$ cat config.mk
export PLATFORM = asap7
export DESIGN_NAME = fft16_serializer
export DESIGN_NICKNAME = d
export VERILOG_FILES = /design/src/rtl/fft16_pkg.sv /design/src/rtl/fft16_bank.sv /design/src/rtl/fft16_serializer.sv
export SDC_FILE = /design/constraint.sdc
export NUM_CORES = 1
export LEC_CHECK = 0
export BUFFER_PORTS_ARGS = -buffer_cell BUFx2_ASAP7_75t_R
export CAP_MARGIN = 30
export CORE_MARGIN = 0.5
export CORE_UTILIZATION = 55
export CORNER = BC
export CTS_BUF_LIST = BUFx4_ASAP7_75t_R BUFx8_ASAP7_75t_R
export CTS_CLUSTER_DIAMETER = 8
export DETAILED_ROUTE_END_ITERATION = 10
export GPL_TIMING_DRIVEN = 0
export PLACE_DENSITY = 0.85
export SYNTH_ARGS = -nofsm -noshare
export SYNTH_HDL_FRONTEND = slang
export SYNTH_SLANG_ARGS = --single-unit
$ cat constraint.sdc
# times in ps, capacitances in fF
create_clock -name i_clk -period 2680 [get_ports i_clk]
set_input_delay 268 -clock i_clk [delete_from_list [all_inputs] [get_ports i_clk]]
set_output_delay 268 -clock i_clk [all_outputs]
set_load 1 [all_outputs]
$ cat src/rtl/fft16_pkg.sv
// Shared constants and index helpers for the 16-point frame serializer.
package fft16_pkg;
  localparam int NPOINT = 16;
  localparam int IDX_W  = 4;
  localparam int N_DEF  = 16;
  localparam logic [IDX_W-1:0] LAST_CNT = 4'(NPOINT - 1);

  function automatic logic [IDX_W-1:0] bitrev4(input logic [IDX_W-1:0] v);
    return {v[0], v[1], v[2], v[3]};
  endfunction
endpackage

$ cat src/rtl/fft16_bank.sv
// 16-entry complex register bank: whole-frame parallel load, async clear,
// one combinational read port selected by a 4-bit index.
module fft16_bank
  import fft16_pkg::*;
#(
  parameter int N = N_DEF
) (
  input  logic                i_clk,
  input  logic                i_rst,
  input  logic                i_load,
  input  logic [NPOINT*N-1:0] i_re,
  input  logic [NPOINT*N-1:0] i_im,
  input  logic [IDX_W-1:0]    i_idx,
  output logic [N-1:0]        o_re,
  output logic [N-1:0]        o_im
);

  logic [N-1:0] re_q [NPOINT];
  logic [N-1:0] im_q [NPOINT];

  always_ff @(posedge i_clk or posedge i_rst) begin
    if (i_rst) begin
      for (int k = 0; k < NPOINT; k++) begin
        re_q[k] <= '0;
        im_q[k] <= '0;
      end
    end else if (i_load) begin
      for (int k = 0; k < NPOINT; k++) begin
        re_q[k] <= i_re[k*N +: N];
        im_q[k] <= i_im[k*N +: N];
      end
    end
  end

  assign o_re = re_q[i_idx];
  assign o_im = im_q[i_idx];

endmodule

$ cat src/rtl/fft16_serializer.sv
// Serializes a parallel-loaded 16-point complex frame into 16 valid/ready beats,
// optionally in bit-reversed order; a load during the last transfer chains frames.
module fft16_serializer
  import fft16_pkg::*;
#(
  parameter int N      = N_DEF,
  parameter int BITREV = 1
) (
  input  logic                i_clk,
  input  logic                i_rst,
  input  logic                i_load,
  input  logic [NPOINT*N-1:0] i_re,
  input  logic [NPOINT*N-1:0] i_im,
  output logic                o_load_ready,
  output logic                o_valid,
  input  logic                i_ready,
  output logic [N-1:0]        o_re,
  output logic [N-1:0]        o_im,
  output logic [IDX_W-1:0]    o_idx,
  output logic                o_last,
  output logic                o_ovr
);

  typedef enum logic {IDLE, STREAM} state_t;

  state_t           state_q, state_d;
  logic [IDX_W-1:0] cnt_q, cnt_d;
  logic             ovr_q, ovr_d;
  logic             bank_load;
  logic             load_rdy;
  logic [IDX_W-1:0] rd_idx;
  logic [N-1:0]     bank_re, bank_im;

  always_ff @(posedge i_clk or posedge i_rst) begin
    if (i_rst) begin
      state_q <= IDLE;
      cnt_q   <= '0;
      ovr_q   <= 1'b0;
    end else begin
      state_q <= state_d;
      cnt_q   <= cnt_d;
      ovr_q   <= ovr_d;
    end
  end

  always_comb begin
    state_d   = state_q;
    cnt_d     = cnt_q;
    bank_load = 1'b0;
    load_rdy  = (state_q == IDLE) ||
                ((state_q == STREAM) && (cnt_q == LAST_CNT) && i_ready);
    ovr_d     = i_load && !load_rdy;
    case (state_q)
      IDLE: begin
        if (i_load) begin
          bank_load = 1'b1;
          state_d   = STREAM;
          cnt_d     = '0;
        end
      end
      STREAM: begin
        if (i_ready) begin
          if (cnt_q == LAST_CNT) begin
            cnt_d = '0;
            // A load on the final transfer keeps streaming with no bubble.
            if (i_load) bank_load = 1'b1;
            else        state_d   = IDLE;
          end else begin
            cnt_d = cnt_q + 4'd1;
          end
        end
      end
      default: state_d = IDLE;
    endcase
  end

  assign rd_idx = (BITREV != 0) ? bitrev4(cnt_q) : cnt_q;

  fft16_bank #(.N(N)) u_bank (
    .i_clk  (i_clk),
    .i_rst  (i_rst),
    .i_load (bank_load),
    .i_re   (i_re),
    .i_im   (i_im),
    .i_idx  (rd_idx),
    .o_re   (bank_re),
    .o_im   (bank_im)
  );

  assign o_load_ready = load_rdy;
  assign o_valid      = (state_q == STREAM);
  assign o_re         = o_valid ? bank_re : '0;
  assign o_im         = o_valid ? bank_im : '0;
  assign o_idx        = o_valid ? rd_idx : '0;
  assign o_last       = o_valid && (cnt_q == LAST_CNT);
  assign o_ovr        = ovr_q;

endmodule

Word level (Yosys, flattened, before mapping)

Cells that the tools add are included.

Magnitude comparators: 1
Div/mod/pow operators: 0
Add/subtract/negate cells: 1
Equal/unequal tests: 3
Muxes and demuxes: 20
Shifts and indexed selects: 0
$mul: 0
Reductions and logical operators: 6
Bitwise operators: 2

Operator list:

| cell                                                          | number |
|---|---|
| 16-bit binary-select mux with 4-bit select                    | 2 |
| 16-bit 2-to-1 mux                                             | 6 |
| 4-bit 2-to-1 mux                                              | 4 |
| 4-bit case mux with 2 select lines                            | 1 |
| 5-bit greater-or-equal comparator, second input constant      | 1 |
| 1-bit 2-to-1 mux                                              | 5 |
| 4-bit NOT with 5-bit output                                   | 1 |
| 4-bit by 1-bit adder with 4-bit output, second input constant | 1 |
| 4-bit equality test, second input constant                    | 1 |
| 2-bit != test, second input constant                          | 2 |
| 1-bit case mux with 2 select lines                            | 2 |
| 1-bit logical AND                                             | 3 |
| 2-bit AND reduction                                           | 1 |
| 1-bit logical NOT                                             | 1 |
| 1-bit logical OR                                              | 1 |
| 1-bit NOT                                                     | 1 |

Bits in latches: 0
Register bits: 518
Memories: 0
RAM bits: 0
Output and inout port bits: 40
ROM bits: 0
Input port bits: 516

Longest topological paths before layout

Gate-level depths: netlist of run 1.

Depth in word-level cells: 6
Depth in mapped cells: 8
Gate-level depth less buffers: 4

Modules after synthesis

Synthesis of run 1 repeated with hierarchy kept, for this count alone.

Cells, all modules: 2699
Area total of the unflattened synthesis: 393.660 µm²

By module, submodules not included:

| module           | area each (µm²) | seq. area each (µm²) | cells each | times used |
|---|---|---|---|---|
| fft16_bank       | 384.533         | 194.089              | 2619       | 1 |
| fft16_serializer | 9.127           | 2.274                | 80         | 1 |

Worst setup path before layout of run 1

No wires, ideal clock.

Kind: input to output
Start point: in i_ready
End point: out o_load_ready
Cell stages on the path: 4
Slack: 2057.0 ps
Arrival: 355.0 ps
Data required time: 2412.0 ps
Path through: BUFx2 -> AO31x2 -> BUFx2 -> BUFx3

Word-level cells in the longest chain between the ends: 2

Ends and longest elaborated chain:

| item               | RTL line               | text |
|---|---|---|
| start: declaration | fft16_serializer.sv:16 | `input logic i_ready,` |
| 1-bit logical AND  | fft16_serializer.sv:51 | `((state_q == STREAM) && (cnt_q == LAST_CNT) && i_ready);` |
| 1-bit logical OR   | fft16_serializer.sv:50 | `load_rdy = (state_q == IDLE) \|\|` |
| end: declaration   | fft16_serializer.sv:14 | `output logic o_load_ready,` |

No other way between the ends.

Worst setup path in the final report of run 1

Same ends and word-level chain as after synthesis.

==> out/results.txt, run 1 <==
Detailed-routing iteration count for the pre-antenna-repair pass: 4. The logs give 1 for the number of synthesis warnings and 3036 for the number of cells produced by synthesis. For the worst setup path, the data arrival time is 390 ps. The flip-flop and latch count after synthesis works out to 518.

In this run the static leakage power is 251 nW. The wire length on M4 is 2.82 mm. The tools report the source of the worst hold timing path as u_bank.re_q[12]$_DFFE_PP0P_. The run gives 0.555 as the initial core utilization.

Routed length on M3: 6.32 mm. The power per unit of standard cell area came out at 3670 mW/mm^2. In the final timing run, aggregate negative setup slack is 0 ps. Detailed-route via count: 35195. The flow ran to the end, and the final reports show no timing, DRC or antenna violations.

Entering global routing, the biggest net connects 63 pins. The final-layout fill cell count is 3902. The kind of end point of the critical path is an output pin. The tool flagged a number of max-cap violations equal to 0. In this run, post-CTS hold repair placed 0 buffers. The cell row count was 101. The detailed-routing wirelength on M2 is 3.66 mm. The detailed router finished its first iteration with 1017 violations. The global routing M3 resource utilization is 0.390. After global routing, the most crowded layer is M2. Part of the cycle the worst path needs: 0.246.

TritonCTS built the clock tree. The post-detailed-route via-to-cell ratio came out at 7.87. The critical path in this run is classified as in -> out. For the overall overflow remaining after global route, the log shows 0. Clock period minus worst slack: 658 ps. Of all cell types, the one taking the most synthesized area is DFFASRHQNx1. Launch point of the worst reg-to-reg path: cnt_q[3]$_DFFE_PP0P_. The worst setup path is launched from an input port. The number of top-level pins is 556, and the sum of net half-perimeters after detailed placement is 10.7 mm.

Hold timing on the final database bottoms out at a slack of 56.7 ps. The wire length after detailed routing was 13.5 mm; the number of nets in the finished design was 4692. Routability-driven placement finished with a final weighted congestion of 0.621. Clock skew on the completed layout was measured at 4.02 ps.

The clock sink total is 518. The run gives 1.85 mW as the total power draw. The top cell type's share of synthesized area was 0.474. The tools report the total die area as 810 um^2. The footprint of the flip-flops and latches was 196 um^2; the DRC violations left was 0.

The tools report the final count of pins violating max slew as 0. Dividing the detail-routed wire length by the instance count gives 3.03 um. The tools report the number of endpoints with negative hold slack in the final report as 0. For the required time reported for the critical path endpoint, the log shows 2412 ps. The M4 track demand over resource was 0.0830.

The run gives 0 as the number of endpoints failing setup at the final stage. The via count of the first global-routing pass is 30937, and the worst-skew pair later-pin latency is 71 ps. Mean instance size in the synthesized netlist: 0.137 um^2. The min-delay analysis places its worst path in the category reg -> reg. The number of port buffers works out to 553. The tools report the worst slew margin relative to its limit as 0.594.

The most critical setup path has its startpoint at i_ready. The height of the die was 28.5 um. The number of setup buffers added after CTS is 0. The first global-routing pass estimated 18.8 mm of wire. The run gives 0.196 as the total routing usage reported by global routing. The H-tree was split into 2 levels. The cell sitting at the root of the clock tree is a BUFx8. The core region is 747 um^2. After synthesis the cells add up to 415 um^2. The M2 usage in global routing was 0.441. The post-cts repair resize count was 0. The worst-case IR drop observed on VDD is 1640 uV. The sequential share of the synthesized area was 0.474; the highest clock rate was 1520 MHz. The area of the multi-input gates is 169 um^2. By area the synthesized netlist is led by DFFASRHQNx1 (47%), AO21x1 (14%), OA21x2 (13%), INVx1 (5.5%), OA211x2 (3.6%). Counting along the longest clock path gives a buffer depth of 3. The synthesis-to-layout area growth works out to 21.5%.

X dimension of the die: 28.5 um. The number of antenna diodes in the final layout is 0. The number of nets still failing antenna checks after routing is 0, and the fraction of layout cells with a size suffix above 1 is 0.414. Setup repair after global routing left no endpoint under its margin. Counting the buffers created by CTS gives 58. At the pin with the least slew margin, the transition time is 130 ps. After clock tree synthesis, the clock-pin slew on the worst setup and hold paths is 13 ps. Along the worst path, the maximum fanout reaches 10.

The tools report the number of unique standard cell types used by synthesis as 29.
==> cell type report <==
type,instances,area share
Tap cell,253,0.0146
Inverter,520,0.0453
Multi-Input combinational cell,1728,0.335
Tie cell,518,0.0450
Clock inverter,7,0.000955
Clock buffer,96,0.0299
Sequential cell,518,0.390
Buffer,269,0.0532
Timing Repair Buffer,563,0.0864
==> routing by layer <==
layer,part of all wire,up-vias
M1,-,11865
M2,0.27,18533
M3,0.47,4147
M4,0.21,628
M5,0.054,20
M6,0.0011,2
M7,0,-
==> logic make-up after synthesis <==
logic type,Yosys count,synth area share
compound gates,1384,0.333
xor+xnor,1,0.000387
buf+inv,789,0.120
flops,518,0.474
other cells,1,0.000105
simple gates,343,0.0735
==> sequential cells by signal, summed over array words and instances, names as in the netlist <==
signal,flops
u_bank.re_q,256
cnt_q,4
o_ovr,1
o_valid,1
u_bank.im_q,256
==> synthesized netlist by cell type <==
| cell type | number |
|---|---|
| AO21x1 | 646 |
| DFFASRHQNx1 | 518 |
| INVx1 | 518 |
| OA21x2 | 512 |
| BUFx2 | 155 |
| NAND2x1 | 132 |
| AND2x2 | 131 |
| OA211x2 | 128 |
| AOI22x1 | 64 |
| OR3x1 | 64 |
| BUFx6f | 49 |
| BUFx3 | 42 |
| AO33x2 | 32 |
| BUFx12f | 14 |
| NOR2x1 | 6 |
| BUFx4f | 5 |
| BUFx4 | 4 |
| AND3x1 | 3 |
| AND2x4 | 2 |
| AND4x1 | 2 |
| AO31x2 | 1 |
| INVx2 | 1 |
| INVx3 | 1 |
| NAND2x2 | 1 |
| NOR2x2 | 1 |
| NOR3x2 | 1 |
| OAI21x1 | 1 |
| TIEHIx1 | 1 |
| XNOR2x2 | 1 |
==> worst max-delay path: stages <==
cell and delay [ps]:
BUFx2 20, AO31x2 24, BUFx2 29, BUFx3 26, BUFx2 19
==> cell usage in the layout, fill, tap and decap left out, types with 14 or more instances in the layout <==
master,synthesis,final
AO33x2,32,32
DFFASRHQNx1,518,518
BUFx3,42,42
INVx1,518,517
NAND2x1,132,132
OA21x2,512,512
TIEHIx1,1,518
BUFx4,4,28
BUFx8,0,72
BUFx2,155,708
OR3x1,64,64
AND2x2,131,131
OA211x2,128,128
BUFx6f,49,49
AOI22x1,64,64
AO21x1,646,646
BUFx12f,14,14
==> where the power goes <==
| part | switching [mW] | internal (mW) | leakage (nW) |
|---|---|---|---|
| sequential | 0.0919 | 0.500 | 57.7 |
| clock | 0.106 | 0.143 | 13.1 |
| combinational | 0.451 | 0.558 | 180 |
| total | 0.649 | 1.20 | 251 |
==> worst paths after layout <==
path	to	slack [ps]	cells past startpoint
worst max-delay path	o_load_ready	2022	5
worst min-delay path	u_bank.re_q[12]$_DFFE_PP0P_	57	3
worst max register to register	u_bank.re_q[41]$_DFFE_PP0P_	2450	7
worst min register to register	u_bank.re_q[12]$_DFFE_PP0P_	57	3
max in group asynchronous	u_bank.im_q[93]$_DFFE_PP0P_	2290	6
min in group asynchronous	u_bank.im_q[24]$_DFFE_PP0P_	205	2
==> stage by stage <==
step                instance area (um^2)  std cells  utilization  setup slack [ps]
detailed placement                   488       4369        0.654              2024
finish                               504       4472        0.675              2022
CTS                                  504       4472        0.675              2024
global placement                     485       4359        0.650              1094
floorplan                            437       3553            -              1415
global route                         504       4472        0.675              2020
Power figures use the tool's default switching activity.
==> run 2: changes to the inputs <==
- ABC_AREA: unset -> 1
- CORE_UTILIZATION: 55 -> 53
- clock period: 2680 -> 560 ps (I/O delays scaled with it)
==> out/results.txt, run 2 <==
The run finished with clean final reports. Based on the critical path, the design can be clocked at up to 2750 MHz. The worst hold path begins at i_im[83].

In the final layout, the registers with the most flip-flops are u_bank.im_q: 256 flops, u_bank.re_q: 256 flops, cnt_q: 4 flops. Number of synthesis warnings: 1. Flip-flop cell with the highest count after synthesis: DFFASRHQNx1. The per-cell routed wire length is 2.90 um, and the sum of net half-perimeters after detailed placement is 11.1 mm. The worst setup path is captured at an output pin. The logs give 0.690 for the final core area utilization and 39950 for the detailed-route via count. After clock tree synthesis, the clock-pin slew on the worst setup and hold paths is 12 ps.

The die covers 894 um^2. The path category of the worst min-delay check is in -> reg. Flip-flop and latch count after synthesis: 518.

The fraction of layout cells with a size suffix above 1 came out at 0.300. Number of port buffers: 554. The tools report the cell area after technology mapping as 443 um^2.

The floorplan step set the die height to 29.9 um. The internal portion of the total power is 5.05 mW. Total power draw: 9.20 mW. The final count of pins violating max slew was 0. The number of different library cells used by synthesis comes to 19. The required time reported for the critical path endpoint is 504 ps. The count of nets left with antenna violations once routing finished came out at 0.

The initialized floorplan defines 106 standard-cell rows. The clock net in this run drives a total of 518 sinks. The total overflow left after global routing is 0.

The run gives 4.15 mW as the net switching power. The commonest cells after synthesis are INVx1 (648), OAI21x1 (641), DFFASRHQNx1 (518), AO21x1 (449), AOI21x1 (389). The proportion of register bits with asynchronous set or reset after synthesis was 1.00; the cell count after placement was 4689. The run gives 196 ps as the worst setup slack after layout. The worst hold path was traced through 4 stages. The tool flagged a number of max-cap violations equal to 0. Leaving out fill and tap cells, the most frequent cell in the layout is BUFx2. The number of antenna repair diodes is 0, and the data arrival at the endpoint of the critical path is 308 ps. The floorplan step defined a core boundary enclosing 825 um^2. STA classifies the critical path startpoint as a flip-flop.

Sink of the worst hold path: u_bank.im_q[163]$_DFFE_PP0P_. In the post-synthesis netlist, the biggest area contributors are DFFASRHQNx1 (44%), OAI21x1 (17%), AOI21x1 (10%), AO21x1 (8.9%), NAND2x1 (7.1%). The run gives 0.321 as the sequential group share of total power. The worst register-to-register path ends at u_bank.im_q[9]$_DFFE_PP0P_. For the worst slew margin relative to its limit, the log shows 0.0768.

Across the VDD grid, the largest voltage drop is 5830 uV. Synthesis produced a netlist whose cell count is 3346. The first global-routing pass estimated 21.9 mm of wire. Once the clock tree was built, the resizer swapped 0 gates to a different size.

The logs give 4 for the detailed-routing iteration count for the pre-antenna-repair pass and 0.443 for the sequential share of the synthesized area. Number of nets in the finished design: 5513. TritonCTS built the clock tree.

The synthesis-to-layout area growth was 28.5%. The logs give 246 nW for the leakage power and 0.205 for the total routing usage reported by global routing. For flop-to-flop paths, the worst setup slack is 317 ps. In this run the deepest clock path goes through 3 buffers. Using the TritonRoute via totals, the vias-per-cell ratio works out to 7.53. The run gives 516 um^2 as the total cell area at the placement stage.

Clock tree synthesis inserted a total of 60 buffers. Cell taking the most area after synthesis: DFFASRHQNx1. The proportion of total power due to net switching works out to 0.451. The initial core utilization was 0.537. In the layout the commonest cells are BUFx2 (1268), INVx1 (647), OAI21x1 (641). Critical path class: reg -> out. The root buffer cell chosen for the clock tree is BUFx8.

Dividing the synthesized area by the synthesized cell count gives 0.132 um^2. Setup violations remaining at the end of the flow were counted as 0. Setup repair after global routing left no endpoint under its margin. The part of the total power dissipated in combinational logic is 0.544. The maximum clock skew at final layout came out at 5.42 ps.

The tools report the launch point of the worst reg-to-reg path as cnt_q[0]$_DFFE_PP0P_. After detailed routing, the number of remaining DRC violations is 0. The top cell type's share of synthesized area is 0.443. Count of buffers added by post-CTS timing repair for setup: 0. The part of the cycle the worst path needs was 0.649; the power per unit of standard cell area was 16200 mW/mm^2.

The finished cells cover 569 um^2. The count of cells along the worst register-to-register path is 8, and the count of routing violations after the opening detailed-route iteration is 1204. At the end of routability-driven placement, the weighted congestion stood at 0.622. The logs give 5306 for the post-layout instance count excluding filler cells and 73 ps for the worst-skew pair later-pin latency. The x dimension of the die was 29.9 um; the largest fanout on the critical path was 10. The via count of the first global-routing pass was 36125; the maximum number of pins on one net before global-route repair was 98.

The logs give 0 for the number of endpoints with negative hold slack in the final report and 556 for the number of top-level pins. The portion of total power attributed to the clock network is 0.134. After detailed routing, the total wire length is 15.4 mm. At the pin with the least slew margin, the transition time is 295 ps. The number of levels the H-tree was split into is 2. The cell with the most instances after synthesis was INVx1. The worst setup timing slack at the placement stage was 277 ps; the clock period minus worst slack was 364 ps.
## run 2: changes by cell type in the layout (fill, tap and decap cells not counted), sizes merged, moves of 133 or more
cell   before   now
INV       527   660
AOI21       0   389
OA21      512     2
OAI21       1   641
BUF       928  1432
NAND2     133   359
AO21      646   449
## run 2: cell type report
| type | count | area [um^2] |
|---|---|---|
| Fill cell | 3722 | 256 |
| Tie cell | 518 | 22.7 |
| Timing Repair Buffer | 1072 | 79.6 |
| Tap cell | 266 | 7.76 |
| Sequential cell | 518 | 196 |
| Clock buffer | 96 | 15.4 |
| Inverter | 651 | 28.6 |
| Multi-Input combinational cell | 1912 | 197 |
| Clock inverter | 9 | 0.744 |
| Buffer | 264 | 20.6 |
## run 2: critical path, cell delays in order (launching register included)
cell	delay, ps
DFFASRHQNx1	38
BUFx2	19
INVx2	13
BUFx2	32
BUFx2	43
AOI21x1	15
AOI21x1	13
AOI21x1	11
NAND2x1	18
NAND2x1	11
BUFx2	16
## run 2: how the worst max path moves through the flow
stage	start	end	slack, ps	depth (start not counted)
finish	cnt_q[2]$_DFFE_PP0P_	o_re[1]	196	10
global route	cnt_q[2]$_DFFE_PP0P_	o_im[14]	190	10
CTS	cnt_q[2]$_DFFE_PP0P_	o_im[14]	199	10
detailed placement	cnt_q[2]$_DFFE_PP0P_	o_im[14]	277	10
global placement	i_rst	u_bank.im_q[230]$_DFFE_PP0P_	-207	2
floorplan	i_rst	cnt_q[0]$_DFFE_PP0P_	7	1
## run 2: cells by family after synthesis
family,synth area share
buf+inv,0.111
simple gates,0.0853
other cells,0.0000988
flops,0.443
compound gates,0.360
## run 2: power by group through the flow
stage               registers, mW  logic [mW]  clock network [mW]
floorplan                    2.88        3.93                   0
global placement             3.00        4.74                   0
detailed placement           2.96        4.81                   0
CTS                          2.93        4.90                1.22
global route                 2.97        5.14                1.27
finish                       2.96        5.01                1.24
## run 2: repair_timing
item	CTS	global route
endpoints found under the hold margin	512	0
hold buffers	512	0
endpoints found under the setup margin	0	0
## run 2: stage by stage
stage / hold WS [ps] / TNS, ps
final: 4.30 / 0
after global routing: 2.75 / 0
after global placement: 45.3 / -82189
after floorplan: 44.4 / 0
after CTS: 1.13 / 0
after detailed placement: 46.0 / 0
## run 2: layer usage
metal	track usage	routed length, um	vias to the layer above
M6	0.00114	15	0
M7	0	0	-
M5	0.0585	754	16
M2	0.437	4110	21122
M3	0.424	7590	4738
M4	0.0861	2920	645
M1	-	-	13429
==> run 3: changes to the inputs <==
- ABC_AREA: 1 -> 0
- clock period: 560 -> 310 ps (I/O delays scaled with it)
==> out/results.txt, run 3 (synthesis results as in run 1) <==
For the detailed-routing iteration count for the pre-antenna-repair pass, the log shows 4. The synthesis-to-layout area growth is 49.3%. The congestion estimate from routability-driven global placement came to 0.633. The power per unit of standard cell area was 30300 mW/mm^2. TritonCTS built the clock tree. The count of cells along the worst register-to-register path was 11; the number of port buffers was 553. The placed instances occupy a cell area of 487 um^2.

Post-detailed-route via-to-cell ratio: 7.82. The source of the worst hold timing path is i_re[64]. The run gives 0 as the number of antenna repair diodes. The largest registers in the layout are u_bank.im_q: 256 flops, u_bank.re_q: 256 flops, cnt_q: 4 flops.

The path with the worst hold slack has its endpoint at u_bank.re_q[176]$_DFFE_PP0P_. The area of the core came out at 776 um^2. Static timing analysis puts the maximum clock frequency at 3090 MHz. Sum of net half-perimeters after detailed placement: 10.6 mm. The worst stage delay on the critical path works out to 43 ps. STA classifies the critical path endpoint as an output pin. For flop-to-flop paths, the worst setup slack is 28 ps.

The worst-skew pair later-pin latency came out at 74 ps. The first global-routing pass estimated 22.3 mm of wire. Worst-case clock buffer depth: 3.

Across the run, the number of max-cap violations was 0. After filler insertion, the fill cell instance count of the layout stands at 2796. The most numerous cell type found on the critical path is BUFx3. The logs give 103 for the cell row count and 6230 for the number of nets in the finished design. The run gives -0.334 as the worst slew margin relative to its limit. Clock tree root driver cell: BUFx8. Setup repair after global routing could not meet its margin everywhere. Counting instances, the worst hold path has a depth of 4. Data arrival at the endpoint of the critical path: 292 ps.

The worst setup path is launched from a flip-flop. The run gives 0.223 as the total routing usage reported by global routing. The tools report the launch point of the worst reg-to-reg path as cnt_q[2]$_DFFE_PP0P_. The smallest clock period supported by the final layout is computed as 323 ps. The clock net in this run drives a total of 518 sinks.

The critical path goes through BUFx6f, BUFx3, BUFx2, AND2x2, AO21x1, AOI22x1, AO33x2, BUFx3. X dimension of the die: 29.0 um. For the pin with the worst max-slew slack, the measured transition is 427 ps. Detailed routing inserted a total of 47082 vias. Once detail routing completed, the nets flagged for antenna violations numbered 0.

After detailed routing, the average wire length per cell comes to 3.05 um. The number of top-level pins was 556. After routing the design area is 619 um^2.

Number of endpoints failing setup at the final stage: 32. Count of routing violations after the opening detailed-route iteration: 1507. The final worst hold slack is 2.30 ps. The clock-pin slew of the registers on the worst-case setup and hold paths was 13 ps. The critical path contains buffers and inverters numbering 4 combined. For this run, design rule violations remaining after detail routing come to 0. The number of clock buffers added by TritonCTS is 61. In this run the worst hold path is classified as in -> reg. CTS built an H-tree with a depth of 2. At the worst endpoint, the required time is 279 ps. For this design, the slowest cell found on the critical path is DFFASRHQNx1. The run gives 5.48 ps as the maximum clock skew at final layout.

VDD sags by at most 11600 uV. The via count of the first global-routing pass came out at 37209. The run finished, with violations left. The number of endpoints with negative hold slack in the final report is 0. Entering global routing, the biggest net connects 160 pins. In this run the static leakage power is 322 nW. The critical path is of the reg -> out type. The final reports fail on slew limit, setup timing.

The final count of pins violating max slew came out at 113. The run gives 0.534 as the initial core utilization. Leaving out fill and tap cells, the most frequent cells in the layout are BUFx2 (2186), AO21x1 (646), DFFASRHQNx1 (518), TIEHIx1 (518), INVx1 (517). The tools report the total power draw as 18.7 mW. The worst register-to-register path ends at u_bank.im_q[149]$_DFFE_PP0P_. Wire length after detailed routing: 18.4 mm. After global routing the overflow that remains totals 0. The fraction of layout cells with a size suffix above 1 was 0.572. The largest fanout on the critical path works out to 11. The part of the cycle the worst path needs came out at 1.04. The worst setup slack after layout is -13.3 ps.

The die covers 839 um^2. The die is 29.0 um tall. Leaving out fill and tap cells, the most frequent cell in the layout is BUFx2. Kind of cell adding the most delay to the critical path: buffers and inverters.
run 3: final cells by class:
type                    count  area [um^2]  area share
plain buffers             268         28.5      0.0461
well taps                 258         7.52      0.0122
inverters                 520         23.0      0.0371
multi-input cells        1728          169       0.273
flip-flops and latches    518          196       0.317
clock buffers              98         16.1      0.0259
repair buffers           2099          155       0.250
tie cells                 518         22.7      0.0366
clock inverters            15         1.50     0.00243
run 3: worst register-to-register path: stages (launching register included):
cell and delay, ps:
DFFASRHQNx1 42, BUFx6f 18, BUFx3 18, BUFx3 16, NOR3x2 10, AO31x2 36
BUFx6f 28, BUFx12f 27, BUFx6f 23, AO21x1 21, OA21x2 18, BUFx2 13
run 3: worst max-delay path by stage:
stage | cells after the start | startpoint | endpoint | slack, ps
after floorplan | 1 | i_rst | cnt_q[0]$_DFFE_PP0P_ | 34
after global placement | 2 | i_rst | u_bank.re_q[246]$_DFFE_PP0P_ | -117
after detailed placement | 8 | cnt_q[2]$_DFFE_PP0P_ | o_re[13] | 54
after CTS | 7 | cnt_q[3]$_DFFE_PP0P_ | o_re[13] | -8
after global routing | 8 | cnt_q[3]$_DFFE_PP0P_ | o_re[12] | -19
final | 8 | cnt_q[3]$_DFFE_PP0P_ | o_im[4] | -13
run 3: repair_timing:
| action | 4_1_cts | 5_1_grt |
|---|---|---|
| hold buffers | 900 | 637 |
| endpoints found under the hold margin | 672 | 256 |
| resized for setup | 80 | 18 |
| gates cloned | 1 | 0 |
| setup buffers | 4 | 0 |
| setup endpoints to repair | 32 | 33 |
| pin swaps | 0 | 0 |
run 3: metrics by stage:
stage / worst slack (ps) / TNS [ps] / utilization / instances
after floorplan: 33.8 / 0 / - / 3553
after global placement: -117 / -35767 / 0.625 / 4364
after detailed placement: 54.5 / 0 / 0.627 / 4367
after CTS: -8.21 / -151 / 0.737 / 5385
after global routing: -18.9 / -434 / 0.797 / 6022
final: -13.3 / -292 / 0.797 / 6022
run 3: report_power, final:
| group | leakage (nW) | switching, mW | total (mW) | internal [mW] |
|---|---|---|---|---|
| Clock | 14.5 | 1.03 | 2.37 | 1.34 |
| Combinational | 249 | 4.86 | 11.1 | 6.29 |
| Sequential | 57.7 | 0.887 | 5.22 | 4.33 |
run 3: routing by layer:
metal  vias up  global-route usage  share of wire  routed length [um]
M7           -            0.000200         0.0035                  65
M6          21                   0         0.0036                  67
M5          99              0.0841          0.084                1550
M4        1524               0.110           0.21                3820
M3        7057               0.455           0.48                8780
M2       23433               0.449           0.22                4110
M1       14948                   -              -                   -
